## config.mk

```make
export PLATFORM = ihp-sg13g2
export DESIGN_NAME = dpwm_multi
export DESIGN_NICKNAME = d
export VERILOG_FILES = /design/src/rtl/dpwm_pkg.sv /design/src/rtl/dpwm_channel.sv /design/src/rtl/dpwm_multi.sv
export SDC_FILE = /design/constraint.sdc
export NUM_CORES = 1
export LEC_CHECK = 0
export ABC_AREA = 1
export BUFFER_PORTS_ARGS = -buffer_cell sg13g2_buf_2
export CAP_MARGIN = 0
export CORE_MARGIN = 22
export CORE_UTILIZATION = 58
export CTS_BUF_LIST = sg13g2_buf_4 sg13g2_buf_8
export DETAILED_ROUTE_END_ITERATION = 8
export GPL_ROUTABILITY_DRIVEN = 0
export PLACE_DENSITY_LB_ADDON = 0.15
export SYNTH_ARGS = -nofsm -noshare
export SYNTH_HDL_FRONTEND = slang
export SYNTH_HIERARCHICAL = 1
export SYNTH_SLANG_ARGS = --single-unit
```

## constraint.sdc

```tcl
create_clock -name f_in -period 2.3 [get_ports f_in]
set_clock_uncertainty 0.05 [all_clocks]
set_input_delay 0.115 -clock f_in [delete_from_list [all_inputs] [get_ports f_in]]
set_output_delay 0.115 -clock f_in [all_outputs]
set_load 0.02 [all_outputs]
```

## src/rtl/dpwm_pkg.sv

```systemverilog
// Shared constants and types for the multi-channel DPWM.
package dpwm_pkg;

    localparam int unsigned DEF_WIDTH    = 4;
    localparam int unsigned DEF_CHANNELS = 2;

    // Counting mode selectors for the CENTER parameter
    localparam int unsigned EDGE   = 0;
    localparam int unsigned CENTER = 1;

    typedef enum logic {
        DIR_UP   = 1'b0,
        DIR_DOWN = 1'b1
    } dir_e;

endpackage

```

## src/rtl/dpwm_channel.sv

```systemverilog
// One PWM channel: pending/active duty registers and the registered comparator.
module dpwm_channel
    import dpwm_pkg::*;
#(
    parameter int unsigned WIDTH = DEF_WIDTH
) (
    input  logic             clk,
    input  logic             rst,
    input  logic             load,
    input  logic             apply,
    input  logic [WIDTH-1:0] ref_word,
    input  logic [WIDTH-1:0] cnt,
    input  logic             run,
    output logic             pwm
);

    logic [WIDTH-1:0] pend_q;
    logic [WIDTH-1:0] act_q;
    logic [WIDTH-1:0] duty_eff;

    // A newly applied duty already governs the boundary cycle's compare
    assign duty_eff = apply ? pend_q : act_q;

    always_ff @(posedge clk) begin
        if (rst) begin
            pend_q <= '0;
            act_q  <= '0;
            pwm    <= 1'b0;
        end else begin
            if (load) begin
                pend_q <= ref_word;
            end
            act_q <= duty_eff;
            pwm   <= run && (cnt < duty_eff);
        end
    end

endmodule

```

## src/rtl/dpwm_multi.sv

```systemverilog
// Multi-channel DPWM: one shared edge- or center-aligned counter, per-channel comparators.
module dpwm_multi
    import dpwm_pkg::DEF_WIDTH;
    import dpwm_pkg::DEF_CHANNELS;
    import dpwm_pkg::EDGE;
    import dpwm_pkg::dir_e;
    import dpwm_pkg::DIR_UP;
    import dpwm_pkg::DIR_DOWN;
#(
    parameter int unsigned WIDTH    = DEF_WIDTH,
    parameter int unsigned CHANNELS = DEF_CHANNELS,
    parameter int unsigned CENTER   = EDGE
) (
    input  logic                      f_in,
    input  logic                      rst,
    input  logic [WIDTH-1:0]          Per,
    input  logic [CHANNELS*WIDTH-1:0] Ref,
    input  logic                      Ref_load,
    output logic                      Ref_busy,
    output logic [CHANNELS-1:0]       Signal_o,
    output logic                      Sync_o
);

    localparam bit IS_CENTER = (CENTER == dpwm_pkg::CENTER);

    logic [WIDTH-1:0] cnt_q;
    logic [WIDTH-1:0] cnt_d;
    logic [WIDTH-1:0] per_q;
    logic [WIDTH-1:0] per_eff;
    dir_e             dir_q;
    dir_e             dir_d;
    logic             boundary;
    logic             apply;
    logic             run;

    // Boundary is count 0 at the start of an up phase; Per is taken only there
    assign boundary = (cnt_q == '0) && (dir_q == DIR_UP);
    assign per_eff  = boundary ? Per : per_q;
    assign apply    = boundary && Ref_busy;
    assign run      = (per_eff != '0);

    always_ff @(posedge f_in) begin
        if (rst) begin
            cnt_q    <= '0;
            dir_q    <= DIR_UP;
            per_q    <= '0;
            Ref_busy <= 1'b0;
            Sync_o   <= 1'b0;
        end else begin
            cnt_q    <= cnt_d;
            dir_q    <= dir_d;
            per_q    <= per_eff;
            Ref_busy <= Ref_load || (Ref_busy && !boundary);
            Sync_o   <= boundary;
        end
    end

    // Counter sequencing; endpoints repeat once in center mode
    always_comb begin
        cnt_d = cnt_q;
        dir_d = dir_q;
        if (!run) begin
            cnt_d = '0;
            dir_d = DIR_UP;
        end else if (!IS_CENTER) begin
            cnt_d = (cnt_q == per_eff - WIDTH'(1)) ? '0 : cnt_q + WIDTH'(1);
        end else if (dir_q == DIR_UP) begin
            if (cnt_q == per_eff - WIDTH'(1)) begin
                dir_d = DIR_DOWN;
            end else begin
                cnt_d = cnt_q + WIDTH'(1);
            end
        end else begin
            if (cnt_q == '0) begin
                dir_d = DIR_UP;
            end else begin
                cnt_d = cnt_q - WIDTH'(1);
            end
        end
    end

    for (genvar i = 0; i < CHANNELS; i++) begin : g_ch
        dpwm_channel #(
            .WIDTH (WIDTH)
        ) u_ch (
            .clk      (f_in),
            .rst      (rst),
            .load     (Ref_load),
            .apply    (apply),
            .ref_word (Ref[i*WIDTH +: WIDTH]),
            .cnt      (cnt_q),
            .run      (run),
            .pwm      (Signal_o[i])
        );
    end

endmodule
```

## ihp-sg13g2_excerpts/config.mk

```make
# Excerpt of ihp-sg13g2/config.mk
# The design's config.mk overrides what is set with ?=.
export DONT_USE_CELLS += \
sg13g2_lgcp_1 \
sg13g2_sighold \
sg13g2_slgcp_1 \
sg13g2_dfrbp_2
export MIN_ROUTING_LAYER    ?= Metal2
export MAX_ROUTING_LAYER    ?= Metal5
```

## ihp-sg13g2_excerpts/tech.lef

```lef
# Excerpt of ihp-sg13g2/lef/sg13g2_tech.lef
LAYER Metal2
  TYPE ROUTING ;
  DIRECTION VERTICAL ;
  PITCH 0.48 ;
  WIDTH 0.20 ;
END Metal2
LAYER Metal3
  TYPE ROUTING ;
  DIRECTION HORIZONTAL ;
  PITCH 0.42 ;
  WIDTH 0.20 ;
END Metal3
LAYER Metal4
  TYPE ROUTING ;
  DIRECTION VERTICAL ;
  PITCH 0.48 ;
  WIDTH 0.20 ;
END Metal4
LAYER Metal5
  TYPE ROUTING ;
  DIRECTION HORIZONTAL ;
  PITCH 0.42 ;
  WIDTH 0.20 ;
END Metal5
# Excerpt of ihp-sg13g2/lef/sg13g2_stdcell.lef
SITE CoreSite
  CLASS CORE ;
  SIZE 0.48 BY 3.78 ;
END CoreSite
```

## ihp-sg13g2_excerpts/setRC.tcl

```tcl
# Excerpt of ihp-sg13g2/setRC.tcl
# kohm/um and pF/um, for estimates until the routed wires are extracted.
set_layer_rc -layer Metal2 -resistance 2.53519E-03 -capacitance 1.69121E-04
set_layer_rc -layer Metal3 -resistance 1.54329E-03 -capacitance 1.82832E-04
set_layer_rc -layer Metal4 -resistance 6.31424E-04 -capacitance 1.66454E-04
set_layer_rc -layer Metal5 -resistance 6.84051E-04 -capacitance 8.57431E-05
set_wire_rc -signal -resistance 2.07259E-03 -capacitance 1.73072E-04
set_wire_rc -clock -resistance 2.48603E-03 -capacitance 1.44812E-04
```

## ihp-sg13g2_excerpts/cells.lib

```liberty
/* Parts of the Liberty data used for synthesis and timing (excerpt, values as in the source).
   Cells: for some kinds of gate, the type with the most instances after synthesis (run 1). It also
   covers part of the worst setup path after layout (run 1). Some of that path's arcs have their
   delay table, in full. The other tables are samples, cut to their first index points. Everything
   else is left out. */
/* ihp-sg13g2/lib/sg13g2_stdcell_typ_1p20V_25C.lib */
library (sg13g2_stdcell_typ_1p20V_25C) {
  delay_model : table_lookup;
  capacitive_load_unit (1,pf);
  leakage_power_unit : "1pW";
  time_unit : "1ns";
  voltage_unit : "1V";
  nom_temperature : 25;
  nom_voltage : 1.2;
  operating_conditions (sg13g2_stdcell_typ_1p20V_25C) {
    process : 1;
    temperature : 25;
    voltage : 1.2;
  }
  power_lut_template (POWER_7x7ds1) {
    variable_1 : input_transition_time;
    variable_2 : total_output_net_capacitance;
  }
  lu_table_template (TIMING_DELAY_7x7ds1) {
    variable_1 : input_net_transition;
    variable_2 : total_output_net_capacitance;
  }
  power_lut_template (passive_POWER_7x1ds1) {
    variable_1 : input_transition_time;
  }
  cell (sg13g2_a21oi_1) {
    area : 9.072;
    pin (Y) {
      direction : "output";
      function : "!((A1*A2)+B1)";
      timing () {
        related_pin : "A1";
        timing_sense : negative_unate;
        timing_type : combinational;
        cell_rise (TIMING_DELAY_7x7ds1) {
          index_1 ("0.0186, 0.0966, 0.174, 0.3294, 0.6408, 1.263, 2.5074");
          index_2 ("0.001, 0.0234, 0.039, 0.0648, 0.108, 0.18, 0.3");
          values ( \
            "0.0469102, 0.178703, 0.268736, 0.417645, 0.666346, 1.08112, 1.77306", \
            "0.0726478, 0.211162, 0.301619, 0.450773, 0.700058, 1.11469, 1.80719", \
            "0.0867366, 0.238452, 0.33006, 0.479457, 0.728737, 1.14493, 1.8359", \
            "0.104241, 0.286579, 0.384197, 0.536899, 0.787412, 1.20277, 1.8944", \
            "0.123357, 0.362764, 0.476565, 0.644055, 0.90416, 1.32262, 2.015", \
            "0.142695, 0.469674, 0.613915, 0.814119, 1.10644, 1.5496, 2.25152", \
            "0.167298, 0.610371, 0.806202, 1.06678, 1.42268, 1.93598, 2.69387" \
          );
        }
      }
    }
    pin (A1) {
      direction : "input";
      capacitance : 0.00301392;
      rise_capacitance : 0.00298592;
      fall_capacitance : 0.00304192;
    }
    pin (A2) {
      direction : "input";
      capacitance : 0.00304949;
      rise_capacitance : 0.00309582;
      fall_capacitance : 0.00300316;
    }
    pin (B1) {
      direction : "input";
      capacitance : 0.00287829;
      rise_capacitance : 0.0029488;
      fall_capacitance : 0.00280779;
    }
  }
  cell (sg13g2_buf_1) {
    area : 7.2576;
    pin (X) {
      direction : "output";
      function : "A";
      timing () {
        related_pin : "A";
        timing_sense : positive_unate;
        timing_type : combinational;
        cell_rise (TIMING_DELAY_7x7ds1) {
          index_1 ("0.0186, 0.0966, 0.174, 0.3294, 0.6408, 1.263, 2.5074");
          index_2 ("0.001, 0.0234, 0.039, 0.0648, 0.108, 0.18, 0.3");
          values ( \
            "0.0497009, 0.115315, 0.158891, 0.230819, 0.350969, 0.551218, 0.884669", \
            "0.0829743, 0.149228, 0.192875, 0.26469, 0.385024, 0.585176, 0.91895", \
            "0.103788, 0.170779, 0.214343, 0.286279, 0.406452, 0.606907, 0.940268", \
            "0.132908, 0.202704, 0.246186, 0.317797, 0.437829, 0.63809, 0.971759", \
            "0.172056, 0.249008, 0.292117, 0.363637, 0.483223, 0.683356, 1.01661", \
            "0.224761, 0.315172, 0.358203, 0.429152, 0.5489, 0.747993, 1.08054", \
            "0.295565, 0.406667, 0.45348, 0.525325, 0.64542, 0.845755, 1.1786" \
          );
        }
      }
    }
    pin (A) {
      direction : "input";
      capacitance : 0.00226339;
      rise_capacitance : 0.00229273;
      fall_capacitance : 0.00223405;
    }
  }
  cell (sg13g2_dfrbpq_1) {
    area : 48.9888;
    cell_leakage_power : 510.516;
    pin (Q) {
      direction : "output";
      function : "IQ";
    }
    pin (CLK) {
      direction : "input";
      capacitance : 0.00276968;
      rise_capacitance : 0.00296935;
      fall_capacitance : 0.00253673;
      internal_power () {
        rise_power (passive_POWER_7x1ds1) {
          index_1 ("0.0186, 0.0966");
          values ( \
            "0.0110468, 0.0106605" \
          );
        }
      }
    }
    pin (D) {
      direction : "input";
      capacitance : 0.00141962;
      rise_capacitance : 0.00140953;
      fall_capacitance : 0.00142972;
    }
    pin (RESET_B) {
      direction : "input";
      capacitance : 0.00508666;
      rise_capacitance : 0.00509659;
      fall_capacitance : 0.00507838;
    }
    ff (IQ,IQN) {
      clear : "RESET_B'";
      clocked_on : "CLK";
      next_state : "D";
    }
  }
  cell (sg13g2_inv_1) {
    area : 5.4432;
    cell_leakage_power : 63.0032;
    pin (Y) {
      direction : "output";
      function : "!(A)";
    }
    pin (A) {
      direction : "input";
      capacitance : 0.00286745;
      rise_capacitance : 0.0029192;
      fall_capacitance : 0.00281571;
    }
  }
  cell (sg13g2_nand2_1) {
    area : 7.2576;
    cell_leakage_power : 81.2456;
    pin (Y) {
      direction : "output";
      function : "!(A*B)";
      internal_power () {
        related_pin : "B";
        rise_power (POWER_7x7ds1) {
          index_1 ("0.0186, 0.0966");
          index_2 ("0.001, 0.0234");
          values ( \
            "0.00191815, 0.00206323", \
            "0.00176814, 0.00192937" \
          );
        }
      }
    }
    pin (A) {
      direction : "input";
      capacitance : 0.00288593;
      rise_capacitance : 0.00292764;
      fall_capacitance : 0.00284422;
    }
    pin (B) {
      direction : "input";
      capacitance : 0.00297812;
      rise_capacitance : 0.00309603;
      fall_capacitance : 0.0028602;
    }
  }
  cell (sg13g2_nor2_1) {
    area : 7.2576;
    cell_leakage_power : 82.9235;
    pin (Y) {
      direction : "output";
      function : "!(A+B)";
    }
    pin (A) {
      direction : "input";
      capacitance : 0.00304068;
      rise_capacitance : 0.00301218;
      fall_capacitance : 0.00306918;
    }
    pin (B) {
      direction : "input";
      capacitance : 0.00291906;
      rise_capacitance : 0.00299277;
      fall_capacitance : 0.00284534;
    }
  }
}
```

Word-level counts from Yosys, hierarchy flattened:

Index checks and enable logic that the tools add are counted.

* input port bits: 15
* register bits: 28
* output and inout bits: 4

* equal/unequal tests: 1
* add/subtract/negate cells: 2
* reduce and logical (&&, ||, !) cells: 9
* magnitude comparators: 2
* mux-type cells: 3
* bitwise logic cells: 1

Operators by type and width (number)
* 4-bit two-way mux: 3
* 4-bit < comparator: 2
* 4-bit by 1-bit adder with 4-bit output, second input constant: 1
* 4-bit == test: 1
* 1-bit logical AND: 4
* 4-bit zero test: 1
* 4-bit nonzero test: 1
* 4-bit by 1-bit subtractor with 4-bit output, second input constant: 1
* 3-bit OR reduction: 1
* 1-bit zero test: 1
* 1-bit logical OR: 1
* 1-bit NOT: 1

Longest topological paths before layout:

Gate-level depths: netlist (run 1).

* depth in word-level cells: 5
* gate-level depth with buffers: 12

Modules after synthesis:

Netlist (run 1), hierarchy kept.

By module, submodules not included
* dpwm_channel: times used 2, area an instance 858.2 um^2, cells an instance 62, sequential area each 440.9 um^2
* dpwm_multi: times used 1, area an instance 1070.5 um^2, cells an instance 79, sequential area each 489.9 um^2

Least setup slack after synthesis (run 1):

OpenSTA, ideal clock, no wires.

* path type: register to register
* start: reg cnt_q[2]
* end: reg g_ch[0].u_ch.pwm
* setup slack: 0.812 ns
* cell stages (with the launch flop): 11
* library setup time: 0.117 ns
* data arrival time: 1.321 ns
* cell sequence: dfrbpq_1 -> nor2_2 -> nand2_2 -> nor2b_1 -> nand2_1 -> nand2_1 -> nor2b_1 -> nor2_1 -> nand2_1 -> nor2_1 -> nor2_1

* word-level cells in the longest chain between the ends: 5
* elaborated cells on any way between the ends: 7
* classes of those cells: order compare (1); mux (2); reduce/logical (4)

Ends and longest elaborated chain
* start: declaration: RTL line dpwm_multi.sv:26 `logic [WIDTH-1:0] cnt_q;`
* start signal: assignment: RTL line dpwm_multi.sv:50 `cnt_q <= cnt_d;`
* 4-bit zero test: RTL line dpwm_multi.sv:37 `assign boundary = (cnt_q == '0) && (dir_q == DIR_UP);`
* 1-bit logical AND: RTL line dpwm_multi.sv:39 `assign apply = boundary && Ref_busy;`
* via apply: RTL line dpwm_multi.sv:33 `logic apply;`
* 4-bit two-way mux: RTL line dpwm_channel.sv:22 `assign duty_eff = apply ? pend_q : act_q;`
* 4-bit < comparator: RTL line dpwm_channel.sv:34 `pwm <= run && (cnt < duty_eff);`
* 1-bit logical AND: RTL line dpwm_channel.sv:34
* end signal: assignment: RTL line dpwm_channel.sv:34
* end: declaration: RTL line dpwm_channel.sv:14 `output logic pwm`

The timed path passes the listed nets, and every way through them passes these cells.
A chain may end at the register's enable or synchronous reset.

Worst setup path in the final report (run 1):

* start: reg cnt_q[0]
* end: reg g_ch[1].u_ch.pwm

* word-level cells in the longest chain between the ends: 5
* elaborated cells on any way between the ends: 7
* classes of those cells: order compare (1); mux (2); reduce/logical (4)

Ends and longest elaborated chain (RTL line)
* 4-bit zero test: dpwm_multi.sv:37
* 1-bit logical AND: dpwm_multi.sv:39
* via apply: dpwm_multi.sv:33
* 4-bit two-way mux: dpwm_channel.sv:22
* 4-bit < comparator: dpwm_channel.sv:34
* 1-bit logical AND: dpwm_channel.sv:34
* end signal: assignment: dpwm_channel.sv:34
* end: declaration: dpwm_channel.sv:14

The timed path passes the listed nets, and every way through them passes these cells.

Use of the excerpt's cells after synthesis (run 1):

Instances and area
* nand2_1: number 47, total area 341.1 um^2
* dfrbpq_1: number 28, total area 1371.7 um^2
* nor2_1: number 22, total area 159.7 um^2
* inv_1: number 21, total area 114.3 um^2
* a21oi_1: number 19, total area 172.4 um^2
* types not in the excerpt (11): number 66, total area 627.8 um^2
* all cells: number 203, total area 2786.9 um^2

Worst setup path after layout (run 1), arc by arc:

Loads are pin plus wire capacitance. Wire resistance can move a delay away from a plain table lookup.

* path type: register to register
* clock arrival at the launching flip-flop: 0.1889 ns

Arcs
* dfrbpq_1: timing arc CLK -> Q, edge in and out rise -> fall, wire delay to the input 0.0000 ns, input transition 0.0492 ns, load 0.0389 pF, cell delay 0.2580 ns, output arrival 0.4469 ns
* nor2_2: timing arc A -> Y, edge in and out fall -> rise, wire delay to the input 0.0004 ns, input transition 0.1241 ns, load 0.0302 pF, cell delay 0.1657 ns, output arrival 0.6130 ns
* nand2_2: timing arc A -> Y, edge in and out rise -> fall, wire delay to the input 0.0004 ns, input transition 0.1432 ns, load 0.0212 pF, cell delay 0.1156 ns, output arrival 0.7290 ns
* nor2b_1: timing arc A -> Y, edge in and out fall -> rise, wire delay to the input 0.0002 ns, input transition 0.0918 ns, load 0.0293 pF, cell delay 0.2354 ns, output arrival 0.9646 ns
* buf_1: timing arc A -> X, edge in and out rise -> rise, wire delay to the input 0.0001 ns, input transition 0.2532 ns, load 0.0435 pF, cell delay 0.2426 ns, output arrival 1.2074 ns
* nand2_1: timing arc B -> Y, edge in and out rise -> fall, wire delay to the input 0.0006 ns, input transition 0.1827 ns, load 0.0105 pF, cell delay 0.1276 ns, output arrival 1.3356 ns
* nand2_1: timing arc B -> Y, edge in and out fall -> rise, wire delay to the input 0.0001 ns, input transition 0.0873 ns, load 0.0073 pF, cell delay 0.0716 ns, output arrival 1.4072 ns
* nand2_1: timing arc A -> Y, edge in and out rise -> fall, wire delay to the input 0.0000 ns, input transition 0.0536 ns, load 0.0038 pF, cell delay 0.0531 ns, output arrival 1.4603 ns
* a21oi_1: timing arc A1 -> Y, edge in and out fall -> rise, wire delay to the input 0.0000 ns, input transition 0.0392 ns, load 0.0048 pF, cell delay 0.0764 ns, output arrival 1.5367 ns
* nor2_1: timing arc A -> Y, edge in and out rise -> fall, wire delay to the input 0.0000 ns, input transition 0.0669 ns, load 0.0036 pF, cell delay 0.0490 ns, output arrival 1.5857 ns
* nor2_1: timing arc B -> Y, edge in and out fall -> rise, wire delay to the input 0.0000 ns, input transition 0.0311 ns, load 0.0028 pF, cell delay 0.0502 ns, output arrival 1.6359 ns

* data arrival time: 1.6360 ns
* data required time: 2.3230 ns
* setup slack: 0.6870 ns

==> results of run 1 <==
-- through the flow --
step | instances | total power [mW] | cell area (um2)
floorplan | 228 | 1.16 | 2970
global placement | 253 | 1.27 | 3180
detailed placement | 253 | 1.28 | 3180
CTS | 258 | 1.46 | 3260
global route | 258 | 1.54 | 3260
finish | 258 | 1.45 | 3260
-- cell usage in the layout, fill, tap and decap left out --
| cell type | n |
|---|---|
| dfrbpq_1 | 28 |
| inv_1 | 21 |
| a21oi_1 | 19 |
| nand3b_1 | 1 |
| inv_4 | 2 |
| nand2_2 | 9 |
| buf_2 | 18 |
| nand2b_1 | 8 |
| buf_4 | 5 |
| nor3_1 | 8 |
| nor2b_1 | 6 |
| o21ai_1 | 9 |
| tiehi | 28 |
| nor2_2 | 3 |
| nand3_1 | 16 |
| nand2_1 | 47 |
| buf_1 | 7 |
| xnor2_1 | 1 |
| nor2_1 | 22 |
-- state kept, by name (all words and copies together), names as in the netlist --
signal / cells
Ref_busy: 1
Sync_o: 1
cnt_q: 4
g_ch.u_ch/act_q: 8
g_ch.u_ch/pend_q: 8
g_ch.u_ch/pwm: 2
per_q: 4
-- cell families (layout without fill, tap and decap cells) --
kind of cell / Yosys count / count (layout) / synth area share (%)
xor gates and xnor gates: 1 / 1 / 0.521
AOI/OAI and AO/OA: 28 / 28 / 9.11
DFF: 28 / 28 / 49.2
other: 3 / 28 / 0.781
buffers and inverters: 23 / 53 / 4.88
and+or+nand+nor: 120 / 120 / 35.5
-- routing by layer --
layer	track usage (%)	share of wire [%]	vias up
Metal1	-	-	749
Metal2	13.6	56	538
Metal3	8.01	42	16
Metal4	0	1.9	0
Metal5	0	0	-
-- power by group through the flow --
stage / logic (mW) / clock network (mW) / registers (mW)
global route: 0.512 / 0.196 / 0.832
CTS: 0.449 / 0.184 / 0.825
finish: 0.447 / 0.176 / 0.822
detailed placement: 0.447 / 0 / 0.834
global placement: 0.436 / 0 / 0.833
floorplan: 0.323 / 0 / 0.837
-- path summary, 6_finish.rpt --
path / endpoint / slack, ns / startpoint
hold reg to reg: g_ch[0].u_ch/act_q[1] / 0.27 / g_ch[0].u_ch/act_q[1]
hold / removal: g_ch[1].u_ch/pend_q[2] / 0.03 / Ref_load
setup / recovery: g_ch[1].u_ch/pwm / 0.69 / cnt_q[0]
setup reg to reg: g_ch[1].u_ch/pwm / 0.69 / cnt_q[0]
-- area by class of cell --
cell class	instances	share of cell area [%]
clock buffers	5	2.23
inverters	23	4.18
multi-input cells	149	38.6
flip-flops and latches	28	42.1
tie cells	28	6.24
repair buffers	25	6.58
==> qor.txt, run 1 <==
CP arrival = 1.64 ns
Share of the synthesized area in the top cell type = 49.2%
Clock root buffer = buf_4
Worst R2R Path Depth = 10
Final hold slack = 0.0281 ns
Die area = 12800 um2
Largest net degree at the start of global routing = 9
TritonCTS clock tree = done
Critical path buffers and inverters = 1
DR iter-0 viols = 57
Min setup slack post-route = 0.687 ns
Final Hold Vio Count = 0
Clk buf depth = 2
Max Cap Viol = 0
Ports = 19
Avg WL per Cell = 17.3 um
WP depth = 10
Status = completed
CTS Buf Count = 5
H-tree levels = 2
Number of remaining DRC errors = 0
Total GRT Usage = 5.22%
Antenna violations before repair = 0
Worst-Skew Late Latency = 0.19 ns
Wl on Metal2 = 2490 um
Synth cell count leaders = nand2_1 (47), dfrbpq_1 (28), nor2_1 (22), inv_1 (21), a21oi_1 (19)
Post-Route WL = 4470 um
Hold Crit Class = in -> reg
Multi-input gate area = 1260 um2
YS warnings = 5
Net Switching = 0.409 mW
Slew Limit Fails = 0
Main flop type after synthesis = dfrbpq_1
Initial Util = 59.3%
Mapped Area = 2790 um2
# setup viols final = 0
Kind of critical path = reg -> reg
# fillers = 251
Top cells by area, synth = dfrbpq_1 (49%), nand2_1 (12%), a21oi_1 (6.2%)
Final Core Density = 69.2%
CP max stage delay = 0.26 ns
Register area share after synthesis = 49.2%
Pint = 1.04 mW
Share of cells above drive strength 1 = 14.3%
N_taps = 0
Worst-path clk slew = 0.05 ns
Row count = 18
Die Span Y = 113 um
Nets = 275
Global-route wire length before repair = 7370 um
Unrepaired setup endpoints after global routing = no
Count leader, synth = nand2_1
Die Width = 113 um
Via count = 1303
Reg area = 1370 um2
CTS sink cnt = 28
Setup_tns = 0 ns
First-pass detailed-route iteration total = 4
Synth Area per Inst = 13.7 um2
Synth area leader = dfrbpq_1
Combinational Power Share = 30.9%
Pwr Density = 444 nW/um2
Worst slack at placement = 0.677 ns
Post-detail-place hpwl = 3610 um
Worst path slowest cell = dfrbpq_1
Post-Synthesis Cells = 203
Hold_buf cts = 0
Fmax = 620 MHz
Lkg Pwr = 102 nW
DR WL Metal3 = 1890 um
Core ar. = 4700 um2
WL Metal4 = 84 um
Period Utilization, post-route = 70.1%
Unique masters post-synth = 16
Vias in the first global route = 1302
Max-fanout violation count = 0
Tmin final = 1.61 ns
CTS resizes = 0
# diodes = 0
Delay-heaviest family, CP = simple AND/OR/NAND/NOR gates
Sw Ratio = 28.3%
Seq cells post-synth = 28
Cells on Worst Hold Path = 2
Crit-path max FO = 8
Endpoint type of the worst setup path = flop
Clock power share = 12.2%
Cells along the critical path = nor2_2 > nand2_2 > nor2b_1 > buf_1 > nand2_1 > nand2_1 > nand2_1 > a21oi_1 > nor2_1 > nor2_1
Post-CTS Setup Inserts = 0
# port buffers = 18
Vias per cell = 5.05
Antenna violation net count after detailed routing = 0
Worst-margin pin slew = 0.253 ns
Worst VDD drop = 0.00498 V
Syn-to-layout area delta = 16.8%
Crit start category = flop
Worst Path Required = 2.32 ns
Crit path top cell by count = nand2_1
Rel. slew slack = 89.9%
Remaining Overflow, GRT = 0
Seq pwr share = 56.9%
No activity file was read; power rests on OpenSTA's default activity.
==> run 2: changes to the inputs <==
--- a/config.mk
+++ b/config.mk
@@ -9,7 +9,7 @@
 export BUFFER_PORTS_ARGS = -buffer_cell sg13g2_buf_2
 export CAP_MARGIN = 0
 export CORE_MARGIN = 22
-export CORE_UTILIZATION = 58
+export CORE_UTILIZATION = 53
 export CTS_BUF_LIST = sg13g2_buf_4 sg13g2_buf_8
 export DETAILED_ROUTE_END_ITERATION = 8
 export GPL_ROUTABILITY_DRIVEN = 0
==> constraint.sdc (replaced) <==
create_clock -name f_in -period 1.45 [get_ports f_in]
set_clock_uncertainty 0.05 [all_clocks]
set_input_delay 0.0725 -clock f_in [delete_from_list [all_inputs] [get_ports f_in]]
set_output_delay 0.0725 -clock f_in [all_outputs]
set_load 0.02 [all_outputs]
==> run 2 against run 1 <==
- cell area is 7.0% higher
- setup slack worse by 0.57 ns
- via count is 1.8% higher
- sequential share of layout area is 2.8 points lower
- flip-flop and latch count stayed put
- worst hold slack worse by 0.0033 ns
- sequential power is 57% higher
- count of clock-buffer cells in the layout stayed put
- wire length is 2.6% higher
- global-route usage is 0.14 points lower
- fmax is 21% higher
- critical path type unchanged
- largest power group unchanged
==> qor.txt, run 2 (synthesis results as in run 1) <==
Status = completed
# setup viols final = 0
First-pass detailed-route iteration total = 4
Endpoint type of the worst setup path = flop
TritonCTS clock tree = done
Total GRT Usage = 5.07%
Sw Ratio = 28.2%
Pint = 1.70 mW
Number of remaining DRC errors = 0
Die Span Y = 117 um
Crit start category = flop
Tmin final = 1.34 ns
Wl on Metal2 = 2660 um
Kind of critical path = reg -> reg
Placed insts = 258
# port buffers = 18
DR WL Metal3 = 1900 um
Worst path slowest cell = dfrbpq_1
Avg WL per Cell = 16.7 um
Global-route wire length before repair = 7700 um
N_taps = 0
DR iter-0 viols = 37
Leading registers by flop count = g_ch.u_ch/act_q x8, g_ch.u_ch/pend_q x8
Nets = 291
Final std cells w/o fill = 274
Worst-path clk slew = 0.05 ns
Worst VDD drop = 0.0148 V
Syn-to-layout area delta = 25.0%
Core ar. = 5170 um2
Final Hold Vio Count = 0
# fillers = 286
Worst Path Required = 1.48 ns
CTS sink cnt = 28
Clock root buffer = buf_4
Antenna violation net count after detailed routing = 0
Cells along the critical path = nor2_2 > nand2_2 > buf_2 > nand2b_1 > nand2_1 > nand2_1 > nand3_1 > nand2_1 > nand3_1 > nor2_2 > nor3_1
Commonest non-fill, non-tap cell in the layout = nand2_1
Combinational Power Share = 34.0%
Row count = 19
Seq pwr share = 54.2%
Slew Limit Fails = 0
CP max stage delay = 0.21 ns
Die Width = 117 um
Hold Crit Class = in -> reg
Remaining Overflow, GRT = 0
H-tree levels = 2
Post-detail-place hpwl = 3530 um
# diodes = 0
Antenna violations before repair = 0
Multi-input gate area = 1260 um2
Share of cells above drive strength 1 = 15.3%
Pwr Density = 680 nW/um2
Largest net degree at the start of global routing = 9
Post-Route WL = 4580 um
Net Switching = 0.669 mW
Max-fanout violation count = 0
CTS Buf Count = 5
Clock power share = 11.8%
Rel. slew slack = 92.7%
Ports = 19
Lkg Pwr = 119 nW
Period Utilization, post-route = 92.1%
CP arrival = 1.36 ns
WL Metal4 = 20 um
Max Cap Viol = 0
Crit path top cell by count = nand2_1
Final hold slack = 0.0248 ns
Most frequent cells in the layout = nand2_1 (47), dfrbpq_1 (28), tiehi (28)
Fmax = 749 MHz
Die area = 13600 um2
Initial Util = 53.9%
Reg area = 1370 um2
Crit-path max FO = 7
Via count = 1326
Clk buf depth = 2
Vias per cell = 4.84
Worst-Skew Late Latency = 0.19 ns
Total Power = 2.37 mW
Vias in the first global route = 1369
Worst-margin pin slew = 0.183 ns
Final Core Density = 67.4%
## run 2: changes by cell type in the layout (fill, tap and decap cells not counted)
| cell | delta |
|---|---|
| buf_8 | +1 |
| buf_4 | +1 |
| nor2b_2 | +1 |
| buf_1 | +3 |
| buf_2 | +2 |
| nor2b_1 | -1 |
| dlygate4sd3_1 | +9 |
## run 2: power groups by stage
stage / logic [mW] / clock network, mW / registers, mW
after floorplan: 0.513 / 0 / 1.33
after global placement: 0.746 / 0 / 1.30
after detailed placement: 0.764 / 0 / 1.30
after CTS: 0.782 / 0.291 / 1.29
after global routing: 0.907 / 0.318 / 1.30
final: 0.806 / 0.279 / 1.29
## run 2: stage by stage
step                      setup TNS [ns]  cell area (um2)  setup WS, ns
after floorplan                        0             2970         0.166
after global placement                 0             3240         0.164
after detailed placement               0             3240        0.0852
after CTS                              0             3460        0.0617
after global routing             -0.0562             3480       -0.0262
final                                  0             3480         0.115
## run 2: critical path, delay by kind of cell, from the launching register on
kind                   cells  cell delay, ns
buffers and inverters      1            0.12
flip-flops                 1            0.21
AND/OR/NAND/NOR           10            0.82
## run 2: per-layer routing
| layer | track usage, % | share of wire (%) |
|---|---|---|
| Metal5 | 0 | 0 |
| Metal3 | 7.91 | 42 |
| Metal2 | 13.0 | 58 |
| Metal4 | 0 | 0.44 |
## run 2: path summary, 6_finish.rpt
check | from | to | slack, ns | cells past startpoint
setup / recovery | cnt_q[2] | cnt_q[0] | 0.11 | 11
hold / removal | Ref_load | g_ch[1].u_ch/pend_q[1] | 0.02 | 2
setup reg to reg | cnt_q[2] | cnt_q[0] | 0.11 | 11
hold reg to reg | g_ch[1].u_ch/act_q[1] | g_ch[1].u_ch/act_q[1] | 0.25 | 2
## run 2: cell type report
cell class	instances	area share, %
clock buffers	5	2.08
repair buffers	41	12.6
flip-flops and latches	28	39.4
tie cells	28	5.83
multi-input cells	149	36.2
inverters	23	3.91
## run 2: what timing repair did
action,in CTS,in global routing
endpoints found under the setup margin,0,4
hold buffers,9,0
gates resized for setup,0,0
endpoints found under the hold margin,11,0
setup buffers,0,2
==> run 3: changes to the inputs <==
--- a/config.mk
+++ b/config.mk
@@ -13,7 +13,8 @@
 export CTS_BUF_LIST = sg13g2_buf_4 sg13g2_buf_8
 export DETAILED_ROUTE_END_ITERATION = 8
 export GPL_ROUTABILITY_DRIVEN = 0
-export PLACE_DENSITY_LB_ADDON = 0.15
+export PLACE_DENSITY = 0.78
+export SLEW_MARGIN = 20
 export SYNTH_ARGS = -nofsm -noshare
 export SYNTH_HDL_FRONTEND = slang
 export SYNTH_HIERARCHICAL = 1
==> run 3 against run 2 <==
- highest routed layer unchanged
- count of clock-buffer cells in the layout is the same
- cell area shrank 0.62%
- combinational power shrank 4.3%
- utilization shrank 0.42 points
- worst hold slack gained 0.0015 ns
- largest cell class unchanged
- clock power is essentially flat
- cell count shrank 0.36%
- sequential power is essentially flat
- global-route usage is essentially flat
- via count grew 0.38%
==> qor.txt, run 3 (synthesis results as in run 1) <==
Most frequent cells in the layout = nand2_1 (47), tiehi (28), dfrbpq_1 (27)
# port buffers = 18
Antenna violations before repair = 0
Unrepaired setup endpoints after global routing = no
Vias per cell = 4.88
Worst-margin pin slew = 0.171 ns
Nets = 290
Syn-to-layout area delta = 24.2%
Total GRT Usage = 5.03%
DR WL Metal3 = 1810 um
N_taps = 0
Lkg Pwr = 120 nW
DR iter-0 viols = 48
Worst VDD drop = 0.00749 V
WL Metal4 = 103 um
Crit start category = flop
Period Utilization, post-route = 89.5%
Remaining Overflow, GRT = 0
Vias in the first global route = 1440
Kind of critical path = reg -> reg
H-tree levels = 2
Ports = 19
Post-Route WL = 4470 um
Worst-path clk slew = 0.05 ns
Rel. slew slack = 93.2%
# diodes = 0
Status = completed
R2r startpoint = cnt_q[3]
Worst-Skew Late Latency = 0.20 ns
Final hold slack = 0.0262 ns
Global-route wire length before repair = 7830 um
Antenna violation net count after detailed routing = 0
First-pass detailed-route iteration total = 4
Final std cells w/o fill = 273
Core ar. = 5170 um2
CP arrival = 1.32 ns
Setup_tns = 0 ns
Endpoint type of the worst setup path = flop
CTS sink cnt = 28
Slew Limit Fails = 0
Max Cap Viol = 0
Pwr Density = 675 nW/um2
Tmin final = 1.30 ns
Placed insts = 259
Fmax = 770 MHz
TritonCTS clock tree = done
Avg WL per Cell = 16.4 um
Post-detail-place hpwl = 3510 um
Initial Util = 53.9%
Commonest non-fill, non-tap cell in the layout = nand2_1
Via count = 1331
CTS Buf Count = 5
Largest net degree at the start of global routing = 9
Hold Startpoint = Ref_load
Wl on Metal2 = 2560 um
Max-fanout violation count = 0
Crit-path max FO = 7
Clk buf depth = 2
Die area = 13600 um2
Final Hold Vio Count = 0
Worst Path Required = 1.47 ns
# setup viols final = 0
Number of remaining DRC errors = 0
Clock root buffer = buf_4
Share of cells above drive strength 1 = 15.4%
Die Span Y = 117 um
Leading registers by flop count = g_ch.u_ch/act_q x8, g_ch.u_ch/pend_q x8
Hold Crit Class = in -> reg
Row count = 19
Die Width = 117 um
Crit. Startpoint = cnt_q[3]
[run 3: path summary, 6_finish.rpt]
kind | to | slack (ns) | cells past startpoint
setup reg to reg | cnt_q[0] | 0.15 | 11
hold / removal | g_ch[1].u_ch/pend_q[2] | 0.03 | 2
hold reg to reg | g_ch[0].u_ch/act_q[1] | 0.26 | 2
setup / recovery | cnt_q[0] | 0.15 | 11
[run 3: critical path: stages (launching register included)]
cell and delay, ns:
dfrbpq_2 0.22, nor2_2 0.08, buf_1 0.13, nand3_1 0.12, nand2_1 0.11, nand2_1 0.08
nand2_1 0.04, nand2_1 0.05, nand2_1 0.04, nand3_1 0.10, nor2_2 0.11, nor3_1 0.05
[run 3: layout make-up]
type,count,area (um2)
Tie cell,28,203
Fill cell,283,1710
Clock buffer,5,72.6
Timing Repair Buffer,40,415
Sequential cell,28,1370
Inverter,23,136
Multi-Input combinational cell,149,1260
[run 3: routing by layer]
layer / up-vias / global-route usage (%) / part of all wire [%]
Metal1: 782 / - / -
Metal2: 530 / 13.5 / 57
Metal3: 19 / 7.44 / 41
Metal4: 0 / 0 / 2.3
Metal5: - / 0 / 0
[run 3: what timing repair did]
item | 4_1_cts | 5_1_grt
gates resized for setup | 0 | 4
hold buffers | 9 | 0
endpoints found under the setup margin | 0 | 6
setup buffers | 0 | 0
endpoints found under the hold margin | 11 | 0
[run 3: where the power goes]
group / total, mW / switching [mW] / internal (mW)
sequential: 1.29 / 0.0436 / 1.24
combinational: 0.771 / 0.458 / 0.313
clock: 0.277 / 0.150 / 0.127
total: 2.34 / 0.651 / 1.68
[run 3: stage by stage]
stage | util [%] | worst slack [ns] | total power, mW | area (um2)
global route | 66.9 | 0.00655 | 2.50 | 3460
CTS | 66.7 | 0.0907 | 2.35 | 3450
floorplan | - | 0.166 | 1.84 | 2970
finish | 66.9 | 0.152 | 2.34 | 3460
detailed placement | 62.5 | 0.113 | 2.05 | 3230
global placement | 62.5 | 0.142 | 2.04 | 3230
